Note: the PDK is modified. The flow below ran on IHP SG13G2 with a modified .lib file, in which the cells' delays, pin capacitances and power were randomly rescaled. The results are therefore not those of the original IHP SG13G2. The other PDK files (.lef, .gds, wire RC) are unchanged.

$ cat src/rtl/full_adder.sv
// One-bit full adder cell. Purely combinational; the serial adder controller
// instantiates one copy and steps it across its operands.
module full_adder (
   input  logic a,
   input  logic b,
   input  logic ci,
   output logic s,
   output logic co
);

   assign s  = a ^ b ^ ci;
   assign co = (a & b) | (ci & (a ^ b));

endmodule

$ cat src/rtl/serial_adder_ctrl.sv
// Bit-serial adder: one full_adder walks WIDTH-bit operands LSB first, one bit
// per clock, with a start/ready handshake in and a one-cycle done pulse out.
module serial_adder_ctrl #(
   parameter int WIDTH = 8
) (
   input  logic             clk,
   input  logic             rst,
   input  logic             start,
   input  logic [WIDTH-1:0] a,
   input  logic [WIDTH-1:0] b,
   input  logic             cin,
   output logic             ready,
   output logic             busy,
   output logic             done,
   output logic [WIDTH-1:0] sum,
   output logic             cout
);

   localparam int            CW   = (WIDTH > 1) ? $clog2(WIDTH) : 1;
   localparam logic [CW-1:0] LAST = CW'(WIDTH - 1);

   typedef enum logic [1:0] {
      S_IDLE = 2'd0,
      S_RUN  = 2'd1,
      S_DONE = 2'd2
   } state_t;

   state_t           state_q, state_d;
   logic [WIDTH-1:0] a_q, a_d;
   logic [WIDTH-1:0] b_q, b_d;
   logic [WIDTH-1:0] sum_q, sum_d;
   logic [CW-1:0]    cnt_q, cnt_d;
   logic             carry_q, carry_d;
   logic             cout_q, cout_d;
   logic             fa_s, fa_c;

   full_adder u_fa (
      .a  (a_q[0]),
      .b  (b_q[0]),
      .ci (carry_q),
      .s  (fa_s),
      .co (fa_c)
   );

   always_comb begin
      state_d = state_q;
      a_d     = a_q;
      b_d     = b_q;
      sum_d   = sum_q;
      cnt_d   = cnt_q;
      carry_d = carry_q;
      cout_d  = cout_q;
      case (state_q)
         S_IDLE: begin
            if (start) begin
               a_d     = a;
               b_d     = b;
               carry_d = cin;
               cnt_d   = '0;
               sum_d   = '0;
               cout_d  = 1'b0;
               state_d = S_RUN;
            end
         end
         S_RUN: begin
            // Result bits enter at the MSB so the LSB lands in sum[0] after WIDTH shifts.
            a_d     = a_q >> 1;
            b_d     = b_q >> 1;
            sum_d   = {fa_s, sum_q[WIDTH-1:1]};
            carry_d = fa_c;
            cnt_d   = cnt_q + CW'(1);
            if (cnt_q == LAST) begin
               cout_d  = fa_c;
               state_d = S_DONE;
            end
         end
         S_DONE:  state_d = S_IDLE;
         default: state_d = S_IDLE;
      endcase
   end

   always_ff @(posedge clk) begin
      if (rst) begin
         state_q <= S_IDLE;
         a_q     <= '0;
         b_q     <= '0;
         sum_q   <= '0;
         cnt_q   <= '0;
         carry_q <= 1'b0;
         cout_q  <= 1'b0;
      end else begin
         state_q <= state_d;
         a_q     <= a_d;
         b_q     <= b_d;
         sum_q   <= sum_d;
         cnt_q   <= cnt_d;
         carry_q <= carry_d;
         cout_q  <= cout_d;
      end
   end

   // Handshake outputs decode registered state only; start has no combinational path out.
   assign ready = (state_q == S_IDLE);
   assign busy  = ~ready;
   assign done  = (state_q == S_DONE);
   assign sum   = sum_q;
   assign cout  = cout_q;

endmodule

$ cat config.mk
export PLATFORM = ihp-sg13g2
export DESIGN_NAME = serial_adder_ctrl
export DESIGN_NICKNAME = d
export VERILOG_FILES = /design/src/rtl/full_adder.sv /design/src/rtl/serial_adder_ctrl.sv
export SDC_FILE = /design/constraint.sdc
export NUM_CORES = 1
export LEC_CHECK = 0
export BUFFER_PORTS_ARGS = -buffer_cell sg13g2_buf_2
export CAP_MARGIN = 40
export CORE_MARGIN = 24
export CORE_UTILIZATION = 45
export DETAILED_ROUTE_END_ITERATION = 7
export LIB_FILES = /design/modified/sg13g2_stdcell_typ_1p20V_25C.lib
export MAX_ROUTING_LAYER = Metal4
export PLACE_DENSITY = 0.71
export SLEW_MARGIN = 5
export SYNTH_ARGS = -nofsm -noshare
export SYNTH_HDL_FRONTEND = slang
export SYNTH_HIERARCHICAL = 1
export SYNTH_SLANG_ARGS = --single-unit
$ cat constraint.sdc
create_clock -name clk -period 3.2 [get_ports clk]
set_input_delay 0.64 -clock clk [delete_from_list [all_inputs] [get_ports clk]]
set_output_delay 0.64 -clock clk [all_outputs]
set_load 0.03 [all_outputs]
$ cat ihp-sg13g2_excerpts/config.mk
# Excerpt of ihp-sg13g2/config.mk
# The design's config.mk overrides what is set with ?=.
export DONT_USE_CELLS += \
sg13g2_lgcp_1 \
sg13g2_sighold \
sg13g2_slgcp_1 \
sg13g2_dfrbp_2
export CORE_MARGIN ?= 17.5
export PLACE_DENSITY ?= 0.65
export MIN_ROUTING_LAYER    ?= Metal2
export MAX_ROUTING_LAYER    ?= Metal5
$ cat ihp-sg13g2_excerpts/tech.lef
# Excerpt of ihp-sg13g2/lef/sg13g2_tech.lef
LAYER Metal2
  TYPE ROUTING ;
  DIRECTION VERTICAL ;
  PITCH 0.48 ;
  WIDTH 0.20 ;
END Metal2
LAYER Metal3
  TYPE ROUTING ;
  DIRECTION HORIZONTAL ;
  PITCH 0.42 ;
  WIDTH 0.20 ;
END Metal3
LAYER Metal4
  TYPE ROUTING ;
  DIRECTION VERTICAL ;
  PITCH 0.48 ;
  WIDTH 0.20 ;
END Metal4
LAYER Metal5
  TYPE ROUTING ;
  DIRECTION HORIZONTAL ;
  PITCH 0.42 ;
  WIDTH 0.20 ;
END Metal5
# Excerpt of ihp-sg13g2/lef/sg13g2_stdcell.lef
SITE CoreSite
  CLASS CORE ;
  SIZE 0.48 BY 3.78 ;
END CoreSite
$ cat ihp-sg13g2_excerpts/setRC.tcl
# Excerpt of ihp-sg13g2/setRC.tcl
# kohm/um and pF/um, for estimates until the routed wires are extracted.
set_layer_rc -layer Metal2 -resistance 2.53519E-03 -capacitance 1.69121E-04
set_layer_rc -layer Metal3 -resistance 1.54329E-03 -capacitance 1.82832E-04
set_layer_rc -layer Metal4 -resistance 6.31424E-04 -capacitance 1.66454E-04
set_layer_rc -layer Metal5 -resistance 6.84051E-04 -capacitance 8.57431E-05
set_wire_rc -signal -resistance 2.07259E-03 -capacitance 1.73072E-04
set_wire_rc -clock -resistance 2.48603E-03 -capacitance 1.44812E-04
$ cat ihp-sg13g2_excerpts/modified/cells.lib
/* Modified .lib (not the original IHP SG13G2 values) */
/* An excerpt, not the whole library; the values are the modified ones that the flow read. Cells:
   for some kinds of gate, the type with the most total area after synthesis (run 1). It also covers
   part of the worst setup path after synthesis (run 1). Some of that path's arcs have their delay
   table, with only the index points near the path's slews and loads. Of an arc's conditions, only
   those that set its delay on the path are kept. Further tables are examples, with their first few
   index points only. Other cells, attributes and tables are omitted. */
/* /design/modified/sg13g2_stdcell_typ_1p20V_25C.lib (modified) */
library (sg13g2_stdcell_typ_1p20V_25C) {
  delay_model : table_lookup;
  capacitive_load_unit (1,pf);
  leakage_power_unit : "1pW";
  time_unit : "1ns";
  voltage_unit : "1V";
  input_threshold_pct_fall : 50;
  input_threshold_pct_rise : 50;
  nom_voltage : 1.2;
  output_threshold_pct_fall : 50;
  output_threshold_pct_rise : 50;
  slew_lower_threshold_pct_fall : 20;
  slew_lower_threshold_pct_rise : 20;
  slew_upper_threshold_pct_fall : 80;
  slew_upper_threshold_pct_rise : 80;
  power_lut_template (POWER_7x7ds1) {
    variable_1 : input_transition_time;
    variable_2 : total_output_net_capacitance;
  }
  lu_table_template (TIMING_DELAY_7x7ds1) {
    variable_1 : input_net_transition;
    variable_2 : total_output_net_capacitance;
  }
  power_lut_template (passive_POWER_7x1ds1) {
    variable_1 : input_transition_time;
  }
  cell (sg13g2_a21oi_2) {
    area : 14.5152;
    pin (Y) {
      direction : "output";
      function : "!((A1*A2)+B1)";
      timing () {
        related_pin : "B1";
        timing_sense : negative_unate;
        timing_type : combinational;
        when : "(A1 * !A2)";
        cell_fall (TIMING_DELAY_7x7ds1) {
          index_1 ("0.0186, 0.0966");
          index_2 ("0.001, 0.0468, 0.078");
          values ( \
            "0.0262532, 0.0968218, 0.14216", \
            "0.0516957, 0.157184, 0.20648" \
          );
        }
      }
    }
    pin (A1) {
      direction : "input";
      capacitance : 0.00546426;
      rise_capacitance : 0.00541262;
      fall_capacitance : 0.00551588;
    }
    pin (A2) {
      direction : "input";
      capacitance : 0.00571546;
      rise_capacitance : 0.00580108;
      fall_capacitance : 0.00562985;
    }
    pin (B1) {
      direction : "input";
      capacitance : 0.0053017;
      rise_capacitance : 0.00543475;
      fall_capacitance : 0.00516865;
    }
  }
  cell (sg13g2_a221oi_1) {
    area : 14.5152;
    cell_leakage_power : 85.2422;
    pin (Y) {
      direction : "output";
      function : "!((A1*A2)+(B1*B2)+C1)";
      timing () {
        related_pin : "B2";
        timing_sense : negative_unate;
        timing_type : combinational;
        when : "(A1 * !A2 * B1 * !C1)";
        cell_rise (TIMING_DELAY_7x7ds1) {
          index_1 ("0.0186, 0.0966");
          index_2 ("0.001, 0.0234");
          values ( \
            "0.14061, 0.402039", \
            "0.17851, 0.442243" \
          );
        }
      }
      internal_power () {
        related_pin : "C1";
        rise_power (POWER_7x7ds1) {
          index_1 ("0.0186, 0.0966");
          index_2 ("0.001, 0.0234, 0.039");
          values ( \
            "0.00474259, 0.00514023, 0.00514155", \
            "0.00456025, 0.0048361, 0.00488011" \
          );
        }
      }
    }
    pin (A1) {
      direction : "input";
      capacitance : 0.00278856;
      rise_capacitance : 0.00276477;
      fall_capacitance : 0.00281234;
    }
    pin (A2) {
      direction : "input";
      capacitance : 0.00282232;
      rise_capacitance : 0.00286771;
      fall_capacitance : 0.00277694;
    }
    pin (B1) {
      direction : "input";
      capacitance : 0.00274906;
      rise_capacitance : 0.00274124;
      fall_capacitance : 0.00275688;
    }
    pin (B2) {
      direction : "input";
      capacitance : 0.00283935;
      rise_capacitance : 0.00290013;
      fall_capacitance : 0.00277858;
    }
    pin (C1) {
      direction : "input";
      capacitance : 0.00268455;
      rise_capacitance : 0.00275737;
      fall_capacitance : 0.00261172;
    }
  }
  cell (sg13g2_and3_1) {
    area : 12.7008;
    cell_leakage_power : 109.996;
    pin (X) {
      direction : "output";
      function : "(A*B*C)";
      timing () {
        related_pin : "A";
        timing_sense : positive_unate;
        timing_type : combinational;
        cell_rise (TIMING_DELAY_7x7ds1) {
          index_1 ("0.0186, 0.0966");
          index_2 ("0.001, 0.0234");
          values ( \
            "0.0746173, 0.137372", \
            "0.101011, 0.164189" \
          );
        }
      }
    }
    pin (A) {
      direction : "input";
      capacitance : 0.00243429;
      rise_capacitance : 0.00242746;
      fall_capacitance : 0.00244112;
    }
    pin (B) {
      direction : "input";
      capacitance : 0.00241383;
      rise_capacitance : 0.00245427;
      fall_capacitance : 0.0023734;
    }
    pin (C) {
      direction : "input";
      capacitance : 0.00242158;
      rise_capacitance : 0.00247355;
      fall_capacitance : 0.00236962;
    }
  }
  cell (sg13g2_buf_4) {
    area : 14.5152;
    pin (X) {
      direction : "output";
      function : "A";
      timing () {
        related_pin : "A";
        timing_sense : positive_unate;
        timing_type : combinational;
        cell_rise (TIMING_DELAY_7x7ds1) {
          index_1 ("0.0186, 0.0966, 0.174");
          index_2 ("0.001, 0.0936");
          values ( \
            "0.0751145, 0.15526", \
            "0.119316, 0.200715", \
            "0.150593, 0.234614" \
          );
        }
      }
    }
    pin (A) {
      direction : "input";
      capacitance : 0.00425747;
      rise_capacitance : 0.00443808;
      fall_capacitance : 0.00407688;
    }
  }
  cell (sg13g2_buf_8) {
    area : 23.5872;
    cell_leakage_power : 547.225;
    pin (X) {
      direction : "output";
      function : "A";
    }
    pin (A) {
      direction : "input";
      capacitance : 0.00985065;
      rise_capacitance : 0.0100152;
      fall_capacitance : 0.00968613;
    }
  }
  cell (sg13g2_dfrbpq_1) {
    area : 48.9888;
    cell_leakage_power : 321.625;
    pin (Q) {
      direction : "output";
      function : "IQ";
      timing () {
        related_pin : "CLK";
        timing_sense : non_unate;
        timing_type : rising_edge;
        cell_rise (TIMING_DELAY_7x7ds1) {
          index_1 ("0.0186, 0.0966");
          index_2 ("0.001, 0.0234, 0.039");
          values ( \
            "0.193827, 0.274729, 0.328441", \
            "0.240415, 0.32203, 0.375886" \
          );
        }
      }
    }
    pin (CLK) {
      direction : "input";
      capacitance : 0.00307434;
      rise_capacitance : 0.00329598;
      fall_capacitance : 0.00281577;
      internal_power () {
        rise_power (passive_POWER_7x1ds1) {
          index_1 ("0.0186, 0.0966");
          values ( \
            "0.00817463, 0.00788877" \
          );
        }
      }
    }
    pin (D) {
      direction : "input";
      capacitance : 0.00157578;
      rise_capacitance : 0.00156458;
      fall_capacitance : 0.00158699;
    }
    pin (RESET_B) {
      direction : "input";
      capacitance : 0.00564619;
      rise_capacitance : 0.00565721;
      fall_capacitance : 0.005637;
    }
    ff (IQ,IQN) {
      clear : "RESET_B'";
      clocked_on : "CLK";
      next_state : "D";
    }
  }
  cell (sg13g2_inv_1) {
    area : 5.4432;
    cell_leakage_power : 37.8019;
    pin (Y) {
      direction : "output";
      function : "!(A)";
      timing () {
        related_pin : "A";
        timing_sense : negative_unate;
        timing_type : combinational;
        cell_rise (TIMING_DELAY_7x7ds1) {
          index_1 ("0.0186, 0.0966, 0.174");
          index_2 ("0.001, 0.0234");
          values ( \
            "0.0255002, 0.105272", \
            "0.0493934, 0.15795", \
            "0.0613295, 0.199677" \
          );
        }
      }
    }
    pin (A) {
      direction : "input";
      capacitance : 0.00226529;
      rise_capacitance : 0.00230617;
      fall_capacitance : 0.00222441;
    }
  }
  cell (sg13g2_mux2_1) {
    area : 18.144;
    cell_leakage_power : 219.242;
    pin (X) {
      direction : "output";
      function : "(!S*A0)+(S*A1)";
      timing () {
        related_pin : "A0";
        timing_sense : positive_unate;
        timing_type : combinational;
        cell_rise (TIMING_DELAY_7x7ds1) {
          index_1 ("0.0186, 0.0966, 0.174");
          index_2 ("0.001, 0.0234");
          values ( \
            "0.0987584, 0.187037", \
            "0.143152, 0.231846", \
            "0.173361, 0.263172" \
          );
        }
      }
    }
    pin (A0) {
      direction : "input";
      capacitance : 0.00258591;
      rise_capacitance : 0.0026254;
      fall_capacitance : 0.00254641;
    }
    pin (A1) {
      direction : "input";
      capacitance : 0.00268269;
      rise_capacitance : 0.00272202;
      fall_capacitance : 0.00264336;
    }
    pin (S) {
      direction : "input";
      capacitance : 0.00469679;
      rise_capacitance : 0.00473983;
      fall_capacitance : 0.00465375;
    }
  }
  cell (sg13g2_nand2_1) {
    area : 7.2576;
    cell_leakage_power : 43.8726;
    pin (Y) {
      direction : "output";
      function : "!(A*B)";
      timing () {
        related_pin : "A";
        timing_sense : negative_unate;
        timing_type : combinational;
        cell_rise (TIMING_DELAY_7x7ds1) {
          index_1 ("0.0186, 0.0966, 0.174");
          index_2 ("0.001, 0.0234");
          values ( \
            "0.0206734, 0.0790429", \
            "0.0397721, 0.117857", \
            "0.0493032, 0.14861" \
          );
        }
      }
    }
    pin (A) {
      direction : "input";
      capacitance : 0.00230874;
      rise_capacitance : 0.00234211;
      fall_capacitance : 0.00227538;
    }
    pin (B) {
      direction : "input";
      capacitance : 0.0023825;
      rise_capacitance : 0.00247682;
      fall_capacitance : 0.00228816;
    }
  }
  cell (sg13g2_nor2_1) {
    area : 7.2576;
    cell_leakage_power : 72.9727;
    pin (Y) {
      direction : "output";
      function : "!(A+B)";
      timing () {
        related_pin : "A";
        timing_sense : negative_unate;
        timing_type : combinational;
        cell_rise (TIMING_DELAY_7x7ds1) {
          index_1 ("0.0186, 0.0966");
          index_2 ("0.001, 0.0234");
          values ( \
            "0.0406895, 0.167729", \
            "0.0636423, 0.197919" \
          );
        }
      }
      internal_power () {
        related_pin : "B";
        rise_power (POWER_7x7ds1) {
          index_1 ("0.0186, 0.0966");
          index_2 ("0.001, 0.0234");
          values ( \
            "0.00255497, 0.00303285", \
            "0.00245955, 0.00274313" \
          );
        }
      }
    }
    pin (A) {
      direction : "input";
      capacitance : 0.003588;
      rise_capacitance : 0.00355437;
      fall_capacitance : 0.00362163;
    }
    pin (B) {
      direction : "input";
      capacitance : 0.00344449;
      rise_capacitance : 0.00353147;
      fall_capacitance : 0.0033575;
    }
  }
  cell (sg13g2_o21ai_1) {
    area : 9.072;
    cell_leakage_power : 94.98;
    pin (Y) {
      direction : "output";
      function : "!((A1+A2)*B1)";
      timing () {
        related_pin : "A2";
        timing_sense : negative_unate;
        timing_type : combinational;
        cell_rise (TIMING_DELAY_7x7ds1) {
          index_1 ("0.0186, 0.0966");
          index_2 ("0.001, 0.0234");
          values ( \
            "0.0438629, 0.162273", \
            "0.065923, 0.188994" \
          );
        }
      }
    }
    pin (A1) {
      direction : "input";
      capacitance : 0.00367499;
      rise_capacitance : 0.00377596;
      fall_capacitance : 0.00357402;
    }
    pin (A2) {
      direction : "input";
      capacitance : 0.00364125;
      rise_capacitance : 0.00384502;
      fall_capacitance : 0.00343749;
    }
    pin (B1) {
      direction : "input";
      capacitance : 0.0034985;
      rise_capacitance : 0.00359659;
      fall_capacitance : 0.00340041;
    }
  }
  cell (sg13g2_or2_1) {
    area : 9.072;
    cell_leakage_power : 66.6391;
    pin (X) {
      direction : "output";
      function : "(A+B)";
      timing () {
        related_pin : "A";
        timing_sense : positive_unate;
        timing_type : combinational;
        cell_rise (TIMING_DELAY_7x7ds1) {
          index_1 ("0.0186, 0.0966");
          index_2 ("0.001, 0.0234, 0.039");
          values ( \
            "0.0417114, 0.0905323, 0.122673", \
            "0.0692125, 0.118421, 0.1506" \
          );
        }
      }
    }
    pin (A) {
      direction : "input";
      capacitance : 0.00251812;
      rise_capacitance : 0.00250849;
      fall_capacitance : 0.00252775;
    }
    pin (B) {
      direction : "input";
      capacitance : 0.00234306;
      rise_capacitance : 0.00239594;
      fall_capacitance : 0.00229018;
    }
  }
  cell (sg13g2_tiehi) {
    area : 7.2576;
    cell_leakage_power : 46.4529;
    pin (L_HI) {
      direction : "output";
      function : "1";
    }
  }
  cell (sg13g2_xnor2_1) {
    area : 14.5152;
    cell_leakage_power : 128.546;
    pin (Y) {
      direction : "output";
      function : "!(A^B)";
      timing () {
        related_pin : "A";
        timing_sense : non_unate;
        timing_type : combinational;
        cell_rise (TIMING_DELAY_7x7ds1) {
          index_1 ("0.0186, 0.0966, 0.174");
          index_2 ("0.001, 0.0234");
          values ( \
            "0.0647314, 0.221834", \
            "0.097506, 0.260114", \
            "0.117866, 0.293177" \
          );
        }
      }
    }
    pin (A) {
      direction : "input";
      capacitance : 0.00607153;
      rise_capacitance : 0.00610738;
      fall_capacitance : 0.00603569;
    }
    pin (B) {
      direction : "input";
      capacitance : 0.00549537;
      rise_capacitance : 0.00551838;
      fall_capacitance : 0.00547237;
    }
  }
}
# results with the modified .lib
Word-level counts from Yosys, hierarchy flattened
Cells that the tools add are included.
{ "totals": {"register_bits": 31, "latchBits": 0, "ram_bits": 0, "mem_bits_ro": 0, "inputBits": 20, "out_inout_bits": 12, "word_cells": 40, "mem_count": 0} }
{ "classes": {"n_addsub": 1, "multipliers": 0, "div_mod_pow": 0, "magnitude_cmp": 0, "n_eq_ne": 5, "shift": 0, "n_mux": 16, "n_bitwise": 6, "n_reduce_logical": 5} }
{ "op_table": {"columns": ["operator", "count"], "rows": [
  ["one-hot mux 8 bit (2 select lines)", 3],
  ["2-to-1 mux 8 bit", 3],
  ["one-hot mux 3 bit (2 select lines)", 1],
  ["2-to-1 mux 2 bit", 2],
  ["!= test 2 bit, second input constant", 2],
  ["one-hot mux 1 bit (2 select lines)", 2],
  ["one-hot mux 2 bit (2 select lines)", 1],
  ["AND reduction 2 bit", 2],
  ["adder 3 x 1 -> 3 bit, second input constant", 1],
  ["== test 3 bit, second input constant", 1],
  ["2-to-1 mux 1 bit", 3],
  ["2-to-1 mux 3 bit", 1],
  ["AND reduction 3 bit", 1],
  ["bitwise AND 1 bit", 2],
  ["== test 2 x 1 -> 1 bit, second input constant", 1],
  ["== test 2 bit, second input constant", 1],
  ["zero test 2 bit", 1],
  ["nonzero test 2 bit", 1],
  ["bitwise XOR 1 bit", 2],
  ["NOT 1 bit", 1],
  ["OR 1 bit", 1]
]} }

Logic depth before layout (Yosys ltp)
Gate-level depths: netlist (run 1).
{ "depth": {"depth_word": 5, "depth_mapped": 6, "ltp_nobuf": 4} }

Modules after synthesis
Netlist (run 1), hierarchy kept.
{ "by_module_without_submodules": {"columns": ["mod", "instances", "cells_each", "area_per_inst_um2", "seq_area_each_um2"], "rows": [
  ["serial_adder_ctrl", 1, 158, 2750.2, 1518.7],
  ["full_adder", 1, 5, 52.6, 0.0]
]} }

Worst setup path after synthesis (run 1)
No wires, ideal clock.
{ "synth_path": {"kind": "input-to-reg", "start": "input port start", "end": "register a_q[2]", "setup_time_ps": 184, "arrival_ps": 1144, "required_time_ps": 3016, "setup_slack_ps": 1872, "cell_stages": 5, "path_buffers": 2, "path_cell_list": "o21ai_1 > buf_4 > buf_4 > a21oi_2 > a221oi_1"} }
{ "synth_via": {"elab_chain_cells": 2} }
{ "synth_rtl": {"columns": ["item", "line_no", "rtl"], "rows": [
  ["start, declared", "serial_adder_ctrl.sv:8", "input logic start,"],
  ["!= test 2 bit (no source line)", null, null],
  ["AND reduction 2 bit (no source line)", null, null],
  ["end signal, assigned", "serial_adder_ctrl.sv:85", "a_q <= '0;"],
  ["end signal, assigned", "serial_adder_ctrl.sv:93", "a_q <= a_d;"],
  ["end, declared", "serial_adder_ctrl.sv:29", "logic [WIDTH-1:0] a_q, a_d;"]
]} }
No other way between the ends.
A chain may end at the register's enable or synchronous reset.

Worst setup path in the final report (run 1)
{ "layout_path": {"start": "input port start", "end": "register b_q[1]"} }
{ "layout_via": {"elab_chain_cells": 2} }
{ "layout_rtl": {"columns": ["item", "line_no", "rtl"], "rows": [
  ["!= test 2 bit (no source line)", null, null],
  ["AND reduction 2 bit (no source line)", null, null],
  ["end signal, assigned", "serial_adder_ctrl.sv:86", "b_q <= '0;"],
  ["end signal, assigned", "serial_adder_ctrl.sv:94", "b_q <= b_d;"],
  ["end, declared", "serial_adder_ctrl.sv:30", "logic [WIDTH-1:0] b_q, b_d;"]
]} }
No other way between the ends.

Cells and area after synthesis (run 1), for the excerpt's cell types
{ "synth_cell_usage": {"columns": ["cell_type", "count", "area_um2"], "rows": [
  ["dfrbpq_1", 31, 1518.7],
  ["a221oi_1", 14, 203.2],
  ["a21oi_2", 9, 130.6],
  ["nor2_1", 18, 130.6],
  ["nand2_1", 17, 123.4],
  ["inv_1", 18, 98.0],
  ["buf_8", 2, 47.2],
  ["o21ai_1", 5, 45.4],
  ["mux2_1", 2, 36.3],
  ["buf_4", 2, 29.0],
  ["xnor2_1", 2, 29.0],
  ["and3_1", 1, 12.7],
  ["or2_1", 1, 9.1],
  ["tiehi", 1, 7.3],
  ["other types (11)", 40, 382.4],
  ["all cells", 163, 2802.8]
]} }

Worst setup path after synthesis (run 1), arc by arc
No wires, ideal clock.
{ "synth_path_start": {"kind": "input-to-reg", "input_arrival_ns": 0.6400} }
{ "synth_arcs": {"columns": ["cell_type", "pins", "edge_in_out", "in_slew_ns", "load_pF", "cell_delay_ns", "out_arrival_ns"], "rows": [
  ["o21ai_1", "A2 to Y", "fall to rise", 0.0000, 0.0044, 0.0566, 0.6966],
  ["buf_4", "A to X", "rise to rise", 0.0657, 0.0289, 0.1262, 0.8228],
  ["buf_4", "A to X", "rise to rise", 0.0500, 0.0321, 0.1200, 0.9427],
  ["a21oi_2", "B1 to Y", "rise to fall", 0.0526, 0.0028, 0.0407, 0.9834],
  ["a221oi_1", "B2 to Y", "fall to rise", 0.0468, 0.0016, 0.1610, 1.1443]
]} }
{ "synth_capture": {"arrival_ns": 1.1443, "required_time_ns": 3.0165, "setup_slack_ns": 1.8721} }

# results with the modified .lib
==> run_results.csv, run 1 <==
group,metric,value,unit
critical_path,r2r-start,"state_q[0]",
global_route,grt_pass1_vias,1299,
clocking,cts_tree,"built",
floorplan,die_w,127,um
synth,synthTopCellsByArea,"dfrbpq_1 (54%), a221oi_1 (7.3%), a21oi_2 (4.7%), nor2_1 (4.7%), nand2_1 (4.4%)",
floorplan,die_h,127,um
layout,multi_input_area,1040,um^2
placement,place_congestion,0.611,
drt,firstDrtPassIters,4,
global_route,gr-total-overflow,0,
synth,syn_area_per_cell,17.2,um^2
clocking,cts_max_level,3,
layout,drive_gt1_frac,0.214,
power,power.density,202,nW/um^2
layout,fin_area,3410,um^2
critical_path,critPathSlowestCell,"a221oi_1",
layout,instances_no_fill,238,
placement,hpwl,3820,um
critical_path,cp_top_family,"buffers and inverters",
global_route,track_usage,0.0600,
floorplan,io_pins,32,
critical_path,cpPeakStageDelay,0.22,ns
synth,synth_top_area_frac,0.542,
critical_path,end_kind,"flop",
clocking,clkTransAtPathRegs,0.04,ns
layout,diodes,0,
critical_path,rr_worst_depth,7,
floorplan,die_area,16100,um^2
run,maxCapViolCount,0,
timing,setup_viol_count_final,0,
clocking,ctsResizeCount,0,
hold_path,hold-path-endpoint,"a_q[3]",
synth,syn_area,2800,um^2
hold_path,min_path_type,"reg -> reg",
clocking,cts_root_buffer,"buf_4",
drt,routed_wl,4820,um
timing,max_slew.worst_pin.slew,0.244,ns
clocking,cts.sinks,31,
placement,io_buffers,31,
timing,rsz0062_at_grt,"false",
floorplan,rows,20,
synth,synth.yosys.seq_area_share,0.542,
clocking,cts_made_buffers,9,
global_route,antenna_found_initial,0,
synth,yosys.area.top_type,"dfrbpq_1",
drt,viasPerCell,5.29,
timing,fin_crit_sh,0.541,
drt,post-route-drc-count,0,
clocking,cts_hold_buf,0,
global_route,grt_start_max_net_pins,9,
outcome,status,"completed",
clocking,post_cts.repair.setup_buffers,0,
floorplan,core_area,5950,um^2
floorplan,initial_core_util,0.471,
synth,synth_warnings,4,
critical_path,critical_path.cell_chain,"buf_2, o21ai_1, buf_1, buf_1, buf_1, a21oi_1, a221oi_1",
timing,post-route-min-period,1.73,ns
critical_path,critPathLaunchType,"input pin",
timing,slew_violations,0,
power,vdd_drop_max,1.39,mV
layout,finish.utilization,0.574,
layout,n_fill_cell,337,
drt,ant_nets,0,
floorplan,tap_cells,0,
critical_path,r2r_end,"b_q[1]",
hold_path,hold_start,"a_q[3]",
placement,dp.cells,228,
drt,vias,1260,
hold_path,hold_depth,2,
clocking,clockBufferDepth,2,
critical_path,cp.required,3.23,ns
global_route,grt_pass1_wl,7580,um
timing,max_freq,0.578,GHz
synth,synth_cells,163,
critical_path,critPathKind,"in -> reg",
timing,drv_fanout,0,
layout,seq_area,1520,um^2
timing,max_slew_margin,0.903,
drt,wl_per_cell,20.3,um
timing,fin_hold_ws,0.373,ns
critical_path,crit_buf_inv,4,
placement,place_ws,1.22,ns
critical_path,cp_max_fo,8,
power,finalPower,688,uW
synth,ys_ff_latch,31,
power,p_leak,133,nW
synth,ys_types,25,
critical_path,r2r_slack,1.53,ns
critical_path,crit_top_cell,"buf_1",
timing,skew,0.00318,ns
clocking,insertion_delay,0.24,ns
timing,tns,0,ns
timing,setup_ws,1.47,ns
layout,areaGrowthSynthToFinish,21.8,%
drt,drt-initial-drc-count,40,
timing,finalHoldViolCount,0,
placement,placed_area,3270,um^2
layout,num-nets-final,259,
critical_path,worstPathArrival,1.76,ns
-- per-layer routing --
layer | routed length (um) | GRT usage | vias up | share of wire
Metal1 | - | - | 703 | -
Metal2 | 2730 | 0.106 | 553 | 0.57
Metal3 | 2070 | 0.0703 | 4 | 0.43
Metal4 | 15 | 0 | 0 | 0.0031
Metal5 | 0 | - | - | 0
-- registers in the layout (all words and copies together) (netlist names) --
name,cells
state_q,2
b_q,8
cout,1
a_q,8
sum,8
cnt_q,3
carry_q,1
-- kinds of logic (layout without fill, tap and decap cells) --
kind of cell | after synthesis | count (layout) | synth area share
AO/OA/AOI/OAI | 49 | 49 | 0.210
AND/OR/NAND/NOR | 48 | 48 | 0.136
flip-flops | 31 | 31 | 0.542
buffers and inverters | 30 | 75 | 0.0861
XOR/XNOR | 2 | 2 | 0.0104
multiplexers | 2 | 2 | 0.0129
other | 1 | 31 | 0.00259
-- power by group --
group	switching, mW	internal, mW
Combinational	0.0416	0.0293
Sequential	0.00867	0.404
Clock	0.0944	0.110
Total	0.145	0.543
-- tightest hold or removal path: cells and delay by family (launching register included) --
kind,cells,cell delay (ns)
AND/OR/NAND/NOR,2,0.10
flip-flops,1,0.24
-- Yosys cell counts (all sizes together) --
| cell | n |
|---|---|
| dfrbpq | 31 |
| a21oi | 19 |
| inv | 18 |
| nor2 | 18 |
| nand2 | 17 |
| a221oi | 14 |
| buf | 12 |
| a22oi | 11 |
| nor2b | 5 |
| o21ai | 5 |
| mux2 | 2 |
| nor3 | 2 |
| xnor2 | 2 |
| and2 | 1 |
| and3 | 1 |
| nand2b | 1 |
| nand3 | 1 |
| nand4 | 1 |
| or2 | 1 |
| tiehi | 1 |
-- layout make-up --
class                           count  area share
Sequential cell                    31       0.445
Tie cell                           31      0.0659
Timing Repair Buffer               47       0.116
Multi-Input combinational cell    101       0.303
Inverter                           18      0.0287
Clock buffer                       10      0.0409
-- layout by cell type (no fill, tap or decap), types with 10 or more instances in the layout --
cell	netlist	routed
nor2_1	18	18
dfrbpq_1	31	31
a21oi_1	10	10
a22oi_1	11	11
buf_1	3	16
tiehi	1	31
a221oi_1	14	14
buf_2	5	32
inv_1	18	18
nand2_1	17	17
-- worst max path at each step --
stage	startpoint	endpoint	slack (ns)	cells past startpoint
after floorplan	start	a_q[2]	1.87	5
after global placement	start	b_q[1]	1.33	7
after detailed placement	start	b_q[1]	1.22	7
after CTS	start	b_q[1]	1.48	7
after global routing	start	b_q[1]	1.38	7
final	start	b_q[1]	1.47	7
Note: power is estimated with default switching activity, not from simulation.
==> run 2: changes to the inputs <==
--- a/config.mk
+++ b/config.mk
@@ -12,7 +12,7 @@
 export DETAILED_ROUTE_END_ITERATION = 7
 export LIB_FILES = /design/modified/sg13g2_stdcell_typ_1p20V_25C.lib
 export MAX_ROUTING_LAYER = Metal4
-export PLACE_DENSITY = 0.71
+export PLACE_DENSITY = 0.74
 export SLEW_MARGIN = 5
 export SYNTH_ARGS = -nofsm -noshare
 export SYNTH_HDL_FRONTEND = slang
==> constraint.sdc (replaced) <==
create_clock -name clk -period 1.58 [get_ports clk]
set_input_delay 0.316 -clock clk [delete_from_list [all_inputs] [get_ports clk]]
set_output_delay 0.316 -clock clk [all_outputs]
set_load 0.03 [all_outputs]
# results with the modified .lib
==> run_results.csv, run 2 (synthesis gave the netlist of run 1 again) <==
group,metric,value,unit
floorplan,die_h,127,um
timing,max_freq,0.777,GHz
placement,place_congestion,0.618,
clocking,post_cts.repair.setup_buffers,0,
timing,fin_crit_sh,0.815,
drt,drt-initial-drc-count,85,
power,p_leak,132,nW
clocking,cts_tree,"built",
clocking,cts.sinks,31,
layout,num-nets-final,261,
placement,io_buffers,31,
hold_path,min_path_type,"in -> reg",
global_route,grt_pass1_vias,1307,
global_route,metal2_usage,0.122,
critical_path,critPathLaunchType,"flop",
clocking,clockBufferDepth,2,
clocking,cts_root_buffer,"buf_4",
critical_path,critPathKind,"reg -> reg",
drt,vias,1283,
timing,post-route-min-period,1.29,ns
clocking,cts_made_buffers,9,
timing,setup_viol_count_final,0,
clocking,cts_max_level,3,
timing,max_slew.worst_pin.slew,0.266,ns
global_route,global_route.usage.metal3,0.0676,
timing,slew_violations,0,
timing,rsz0062_at_grt,"false",
global_route,grt_start_max_net_pins,9,
clocking,cts_hold_buf,0,
critical_path,end_kind,"flop",
floorplan,initial_core_util,0.471,
global_route,metal4_usage,0,
timing,tns,0,ns
layout,multi_input_area,1040,um^2
layout,final_common_cell,"buf_2",
layout,seq_area,1520,um^2
placement,hpwl,3900,um
timing,max_slew_margin,0.894,
floorplan,rows,20,
floorplan,tap_cells,0,
critical_path,worstPathArrival,1.34,ns
layout,areaGrowthSynthToFinish,23.0,%
power,power.density,407,nW/um^2
drt,ant_nets,0,
floorplan,die_w,127,um
critical_path,cp_max_fo,8,
global_route,track_usage,0.0636,
global_route,gr-total-overflow,0,
global_route,grt-busiest-layer,"Metal2",
clocking,insertion_delay,0.25,ns
layout,instances_no_fill,240,
timing,finalHoldViolCount,0,
timing,skew,0.00542,ns
critical_path,cp.required,1.63,ns
drt,post-route-drc-count,0,
clocking,ctsResizeCount,0,
drt,firstDrtPassIters,4,
layout,fin_area,3450,um^2
drt,routed_wl,4930,um
layout,finish.utilization,0.579,
floorplan,die_area,16100,um^2
global_route,antenna_found_initial,0,
run,maxCapViolCount,0,
placement,dp.cells,230,
placement,placed_area,3310,um^2
layout,diodes,0,
floorplan,io_pins,32,
power,vdd_drop_max,11.3,mV
clocking,clkTransAtPathRegs,0.04,ns
drt,viasPerCell,5.35,
layout,drive_gt1_frac,0.221,
global_route,grt_pass1_wl,7920,um
layout,most-common-layout-cells,"buf_2 (33), dfrbpq_1 (31), tiehi (31)",
floorplan,core_area,5950,um^2
layout,n_fill_cell,331,
outcome,status,"completed",
timing,drv_fanout,0,
drt,wl_per_cell,20.5,um
## run 2: worst paths after layout
path | from | end | slack (ns) | depth (start not counted)
worst min register to register | cout | cout | 0.38 | 2
worst min-delay path | rst | b_q[7] | 0.25 | 2
worst max-delay path | state_q[1] | b_q[5] | 0.29 | 5
worst max register to register | state_q[1] | b_q[5] | 0.29 | 5
## run 2: through the flow
stage / hold WS [ns] / worst slack [ns] / power, mW
5_1_grt: 0.231 / 0.135 / 1.47
4_1_cts: 0.236 / 0.272 / 1.42
3_3_place_gp: 0.364 / 0.267 / 0.990
6_report: 0.247 / 0.292 / 1.40
2_1_floorplan: 0.342 / 0.537 / 0.951
3_5_place_dp: 0.368 / 0.223 / 0.994
## run 2: cell type report
cell class,count,area share
tie cells,31,0.0653
repair buffers,49,0.125
clock buffers,10,0.0405
multi-input cells,101,0.301
inverters,18,0.0284
flip-flops and latches,31,0.441
## run 2: critical path, stage by stage (launching register included)
cell and delay (ns):
dfrbpq_1 0.33, inv_1 0.10, o21ai_1 0.13, buf_1 0.26
a21oi_2 0.08, a221oi_1 0.20
## run 2: metal layers
metal / wire [um] / part of all wire
Metal5: 0 / 0
Metal4: 13 / 0.0026
Metal3: 2100 / 0.43
Metal2: 2820 / 0.57
## run 2: power by group
group	internal (mW)	total [mW]	switching, mW
Combinational	0.0634	0.147	0.0838
Sequential	0.819	0.838	0.0188
Clock	0.222	0.419	0.197
Total	1.10	1.40	0.299
==> run 3: changes to the inputs <==
--- a/config.mk
+++ b/config.mk
@@ -5,6 +5,7 @@
 export SDC_FILE = /design/constraint.sdc
 export NUM_CORES = 1
 export LEC_CHECK = 0
+export ABC_AREA = 1
 export BUFFER_PORTS_ARGS = -buffer_cell sg13g2_buf_2
 export CAP_MARGIN = 40
 export CORE_MARGIN = 24
@@ -12,7 +13,7 @@
 export DETAILED_ROUTE_END_ITERATION = 7
 export LIB_FILES = /design/modified/sg13g2_stdcell_typ_1p20V_25C.lib
 export MAX_ROUTING_LAYER = Metal4
-export PLACE_DENSITY = 0.74
+export PLACE_DENSITY = 0.73
 export SLEW_MARGIN = 5
 export SYNTH_ARGS = -nofsm -noshare
 export SYNTH_HDL_FRONTEND = slang
==> constraint.sdc (replaced) <==
create_clock -name clk -period 1.1 [get_ports clk]
set_input_delay 0.22 -clock clk [delete_from_list [all_inputs] [get_ports clk]]
set_output_delay 0.22 -clock clk [all_outputs]
set_load 0.03 [all_outputs]
# results with the modified .lib
==> run_results.csv, run 3 <==
group,metric,value,unit
outcome,status,"completed",
global_route,antenna_found_initial,0,
drt,routed_wl,5020,um
timing,fin_crit_sh,0.908,
drt,metal2_length,2790,um
critical_path,critPathKind,"reg -> reg",
clocking,clkTransAtPathRegs,0.04,ns
drt,firstDrtPassIters,4,
global_route,grt_pass1_wl,7950,um
synth,synth_warnings,4,
power,seqPwrFrac,0.590,
timing,rsz0062_at_grt,"false",
clocking,cts_max_level,3,
critical_path,worstPathArrival,1.09,ns
global_route,grt_pass1_vias,1365,
synth,synth_cells,199,
clocking,cts_hold_buf,0,
drt,wl_per_cell,18.1,um
drt,vias,1370,
synth,ys_types,19,
synth,ys_ff_latch,31,
power,p_switching,448,uW
critical_path,cp.required,1.19,ns
synth,synthTopCellsByArea,"dfrbpq_1 (53%), nand2_1 (14%), o21ai_1 (8.8%), and3_1 (5.7%), nor2_1 (5.5%)",
layout,final_common_cell,"nand2_1",
critical_path,critPathLaunchType,"flop",
floorplan,die_h,128,um
clocking,clockBufferDepth,2,
hold_path,min_path_type,"in -> reg",
floorplan,tap_cells,0,
layout,diodes,0,
critical_path,rr_worst_depth,6,
power,p_int,1.61,mW
timing,slew_violations,0,
timing,post-route-min-period,0.999,ns
placement,hpwl,4030,um
power,p_clk_frac,0.290,
power,swShare,0.218,
timing,max_slew.worst_pin.slew,0.178,ns
critical_path,end_kind,"flop",
clocking,post_cts.repair.setup_buffers,0,
timing,setup_viol_count_final,0,
power,combinationalPowerShare,0.121,
critical_path,cp_max_fo,8,
critical_path,crit_path_end,"b_q[4]",
timing,max_freq,1.00,GHz
clocking,cts_root_buffer,"buf_4",
power,p_leak,125,nW
run,maxCapViolCount,0,
global_route,gr-total-overflow,0,
timing,drv_fanout,0,
floorplan,core_area,6020,um^2
layout,num-nets-final,299,
critical_path,cpPeakStageDelay,0.27,ns
synth,synthTopCellsByCount,"nand2_1 (54), dfrbpq_1 (31), o21ai_1 (28)",
critical_path,critical_path.cell_chain,"o21ai_1, inv_4, buf_1, buf_2, and3_1, nor2_1",
synth,synth.yosys.seq_area_share,0.525,
drt,ant_nets,0,
critical_path,r2r_slack,0.10,ns
placement,place_congestion,0.620,
drt,metal3_length,2190,um
drt,post-route-drc-count,0,
timing,tns,0,ns
floorplan,die_area,16400,um^2
placement,io_buffers,31,
critical_path,r2r_end,"b_q[4]",
synth,synth_top_area_frac,0.525,
floorplan,initial_core_util,0.480,
timing,max_slew_margin,0.929,
synth,syn_area,2890,um^2
timing,finalHoldViolCount,0,
power,power.density,571,nW/um^2
critical_path,r2r-start,"state_q[0]",
drt,drt-initial-drc-count,41,
synth,yosys.area.top_type,"dfrbpq_1",
clocking,cts_tree,"built",
power,finalPower,2.06,mW
layout,most-common-layout-cells,"nand2_1 (54), buf_2 (36), tiehi (31)",
global_route,track_usage,0.0621,
drt,wl_metal4,39,um
synth,syn_area_per_cell,14.5,um^2
power,vdd_drop_max,3.90,mV
synth,synth_flop_cell,"dfrbpq_1",
clocking,cts_made_buffers,9,
critical_path,cp-startpoint,"state_q[0]",
floorplan,rows,20,
synth,synth_most_common_cell,"nand2_1",
clocking,insertion_delay,0.24,ns
critical_path,critPathSlowestCell,"dfrbpq_2",
layout,drive_gt1_frac,0.191,
clocking,cts.sinks,31,
global_route,grt_start_max_net_pins,9,
floorplan,io_pins,32,
drt,viasPerCell,4.93,
floorplan,die_w,128,um
layout,areaGrowthSynthToFinish,24.6,%
timing,skew,0.00565,ns
## run 3: changes by cell type after synthesis, sizes merged, moves of 4 or more
cell	delta
a22oi	-11
o21ai	+23
nand3	+6
nor2b	-4
a221oi	-14
nor2	+4
a21oi	-11
nand2	+38
and3	+12
## run 3: logic make-up after synthesis
| kind of cell | after synthesis | share of synthesized area |
|---|---|---|
| buffers and inverters | 30 | 0.0728 |
| AO/OA/AOI/OAI | 36 | 0.113 |
| AND/OR/NAND/NOR | 101 | 0.286 |
| other | 1 | 0.00251 |
| flip-flops | 31 | 0.525 |
## run 3: repair_timing
item,4_1_cts,5_1_grt
endpoints found under the hold margin,0,0
setup endpoints to repair,1,19
gates resized for setup,0,6
cloned,0,0
## run 3: area by class of cell
| type | count | area (um^2) |
|---|---|---|
| clock buffer | 10 | 140 |
| fill | 356 | 2420 |
| inverter | 21 | 122 |
| multi-input combinational | 137 | 1160 |
| sequential | 31 | 1520 |
| tie | 31 | 225 |
| timing repair buffer | 48 | 435 |
## run 3: worst min-delay path by stage
stage,startpoint,end,slack [ns],cells after the start
finish,rst,sum[6],0.18,2
global route,rst,sum[0],0.18,2
CTS,rst,sum[6],0.18,2
floorplan,rst,sum[0],0.29,1
global placement,cnt_q[2],state_q[1],0.34,2
detailed placement,cnt_q[2],state_q[1],0.34,2
## run 3: metal layers
metal   track usage  up-vias  part of all wire
Metal3       0.0716       12              0.44
Metal2        0.112      574              0.56
Metal1            -      784                 -
Metal5            -        -                 0
Metal4            0        0            0.0078
## run 3: worst max-delay path: cells and delay by family (launching register included)
| kind | cells | cell delay (ns) |
|---|---|---|
| compound gates | 1 | 0.14 |
| buf+inv | 3 | 0.31 |
| flops | 1 | 0.27 |
| simple gates | 2 | 0.12 |
## run 3: metrics by stage
stage / hold WS, ns / cells / area (um^2) / worst slack [ns] / utilization
after floorplan: 0.288 / 229 / 3110 / 0.129 / -
after global placement: 0.337 / 269 / 3450 / 0.130 / 0.573
after detailed placement: 0.335 / 269 / 3450 / 0.0966 / 0.573
after CTS: 0.175 / 278 / 3590 / 0.0114 / 0.595
after global routing: 0.179 / 278 / 3600 / 0.0341 / 0.598
final: 0.180 / 278 / 3600 / 0.101 / 0.598
## run 3: power groups by stage
stage	sequential (mW)	combinational, mW	clock [mW]
after floorplan	1.22	0.162	0
after global placement	1.22	0.244	0
after detailed placement	1.22	0.247	0
after CTS	1.21	0.245	0.610
after global routing	1.22	0.282	0.650
final	1.21	0.248	0.595
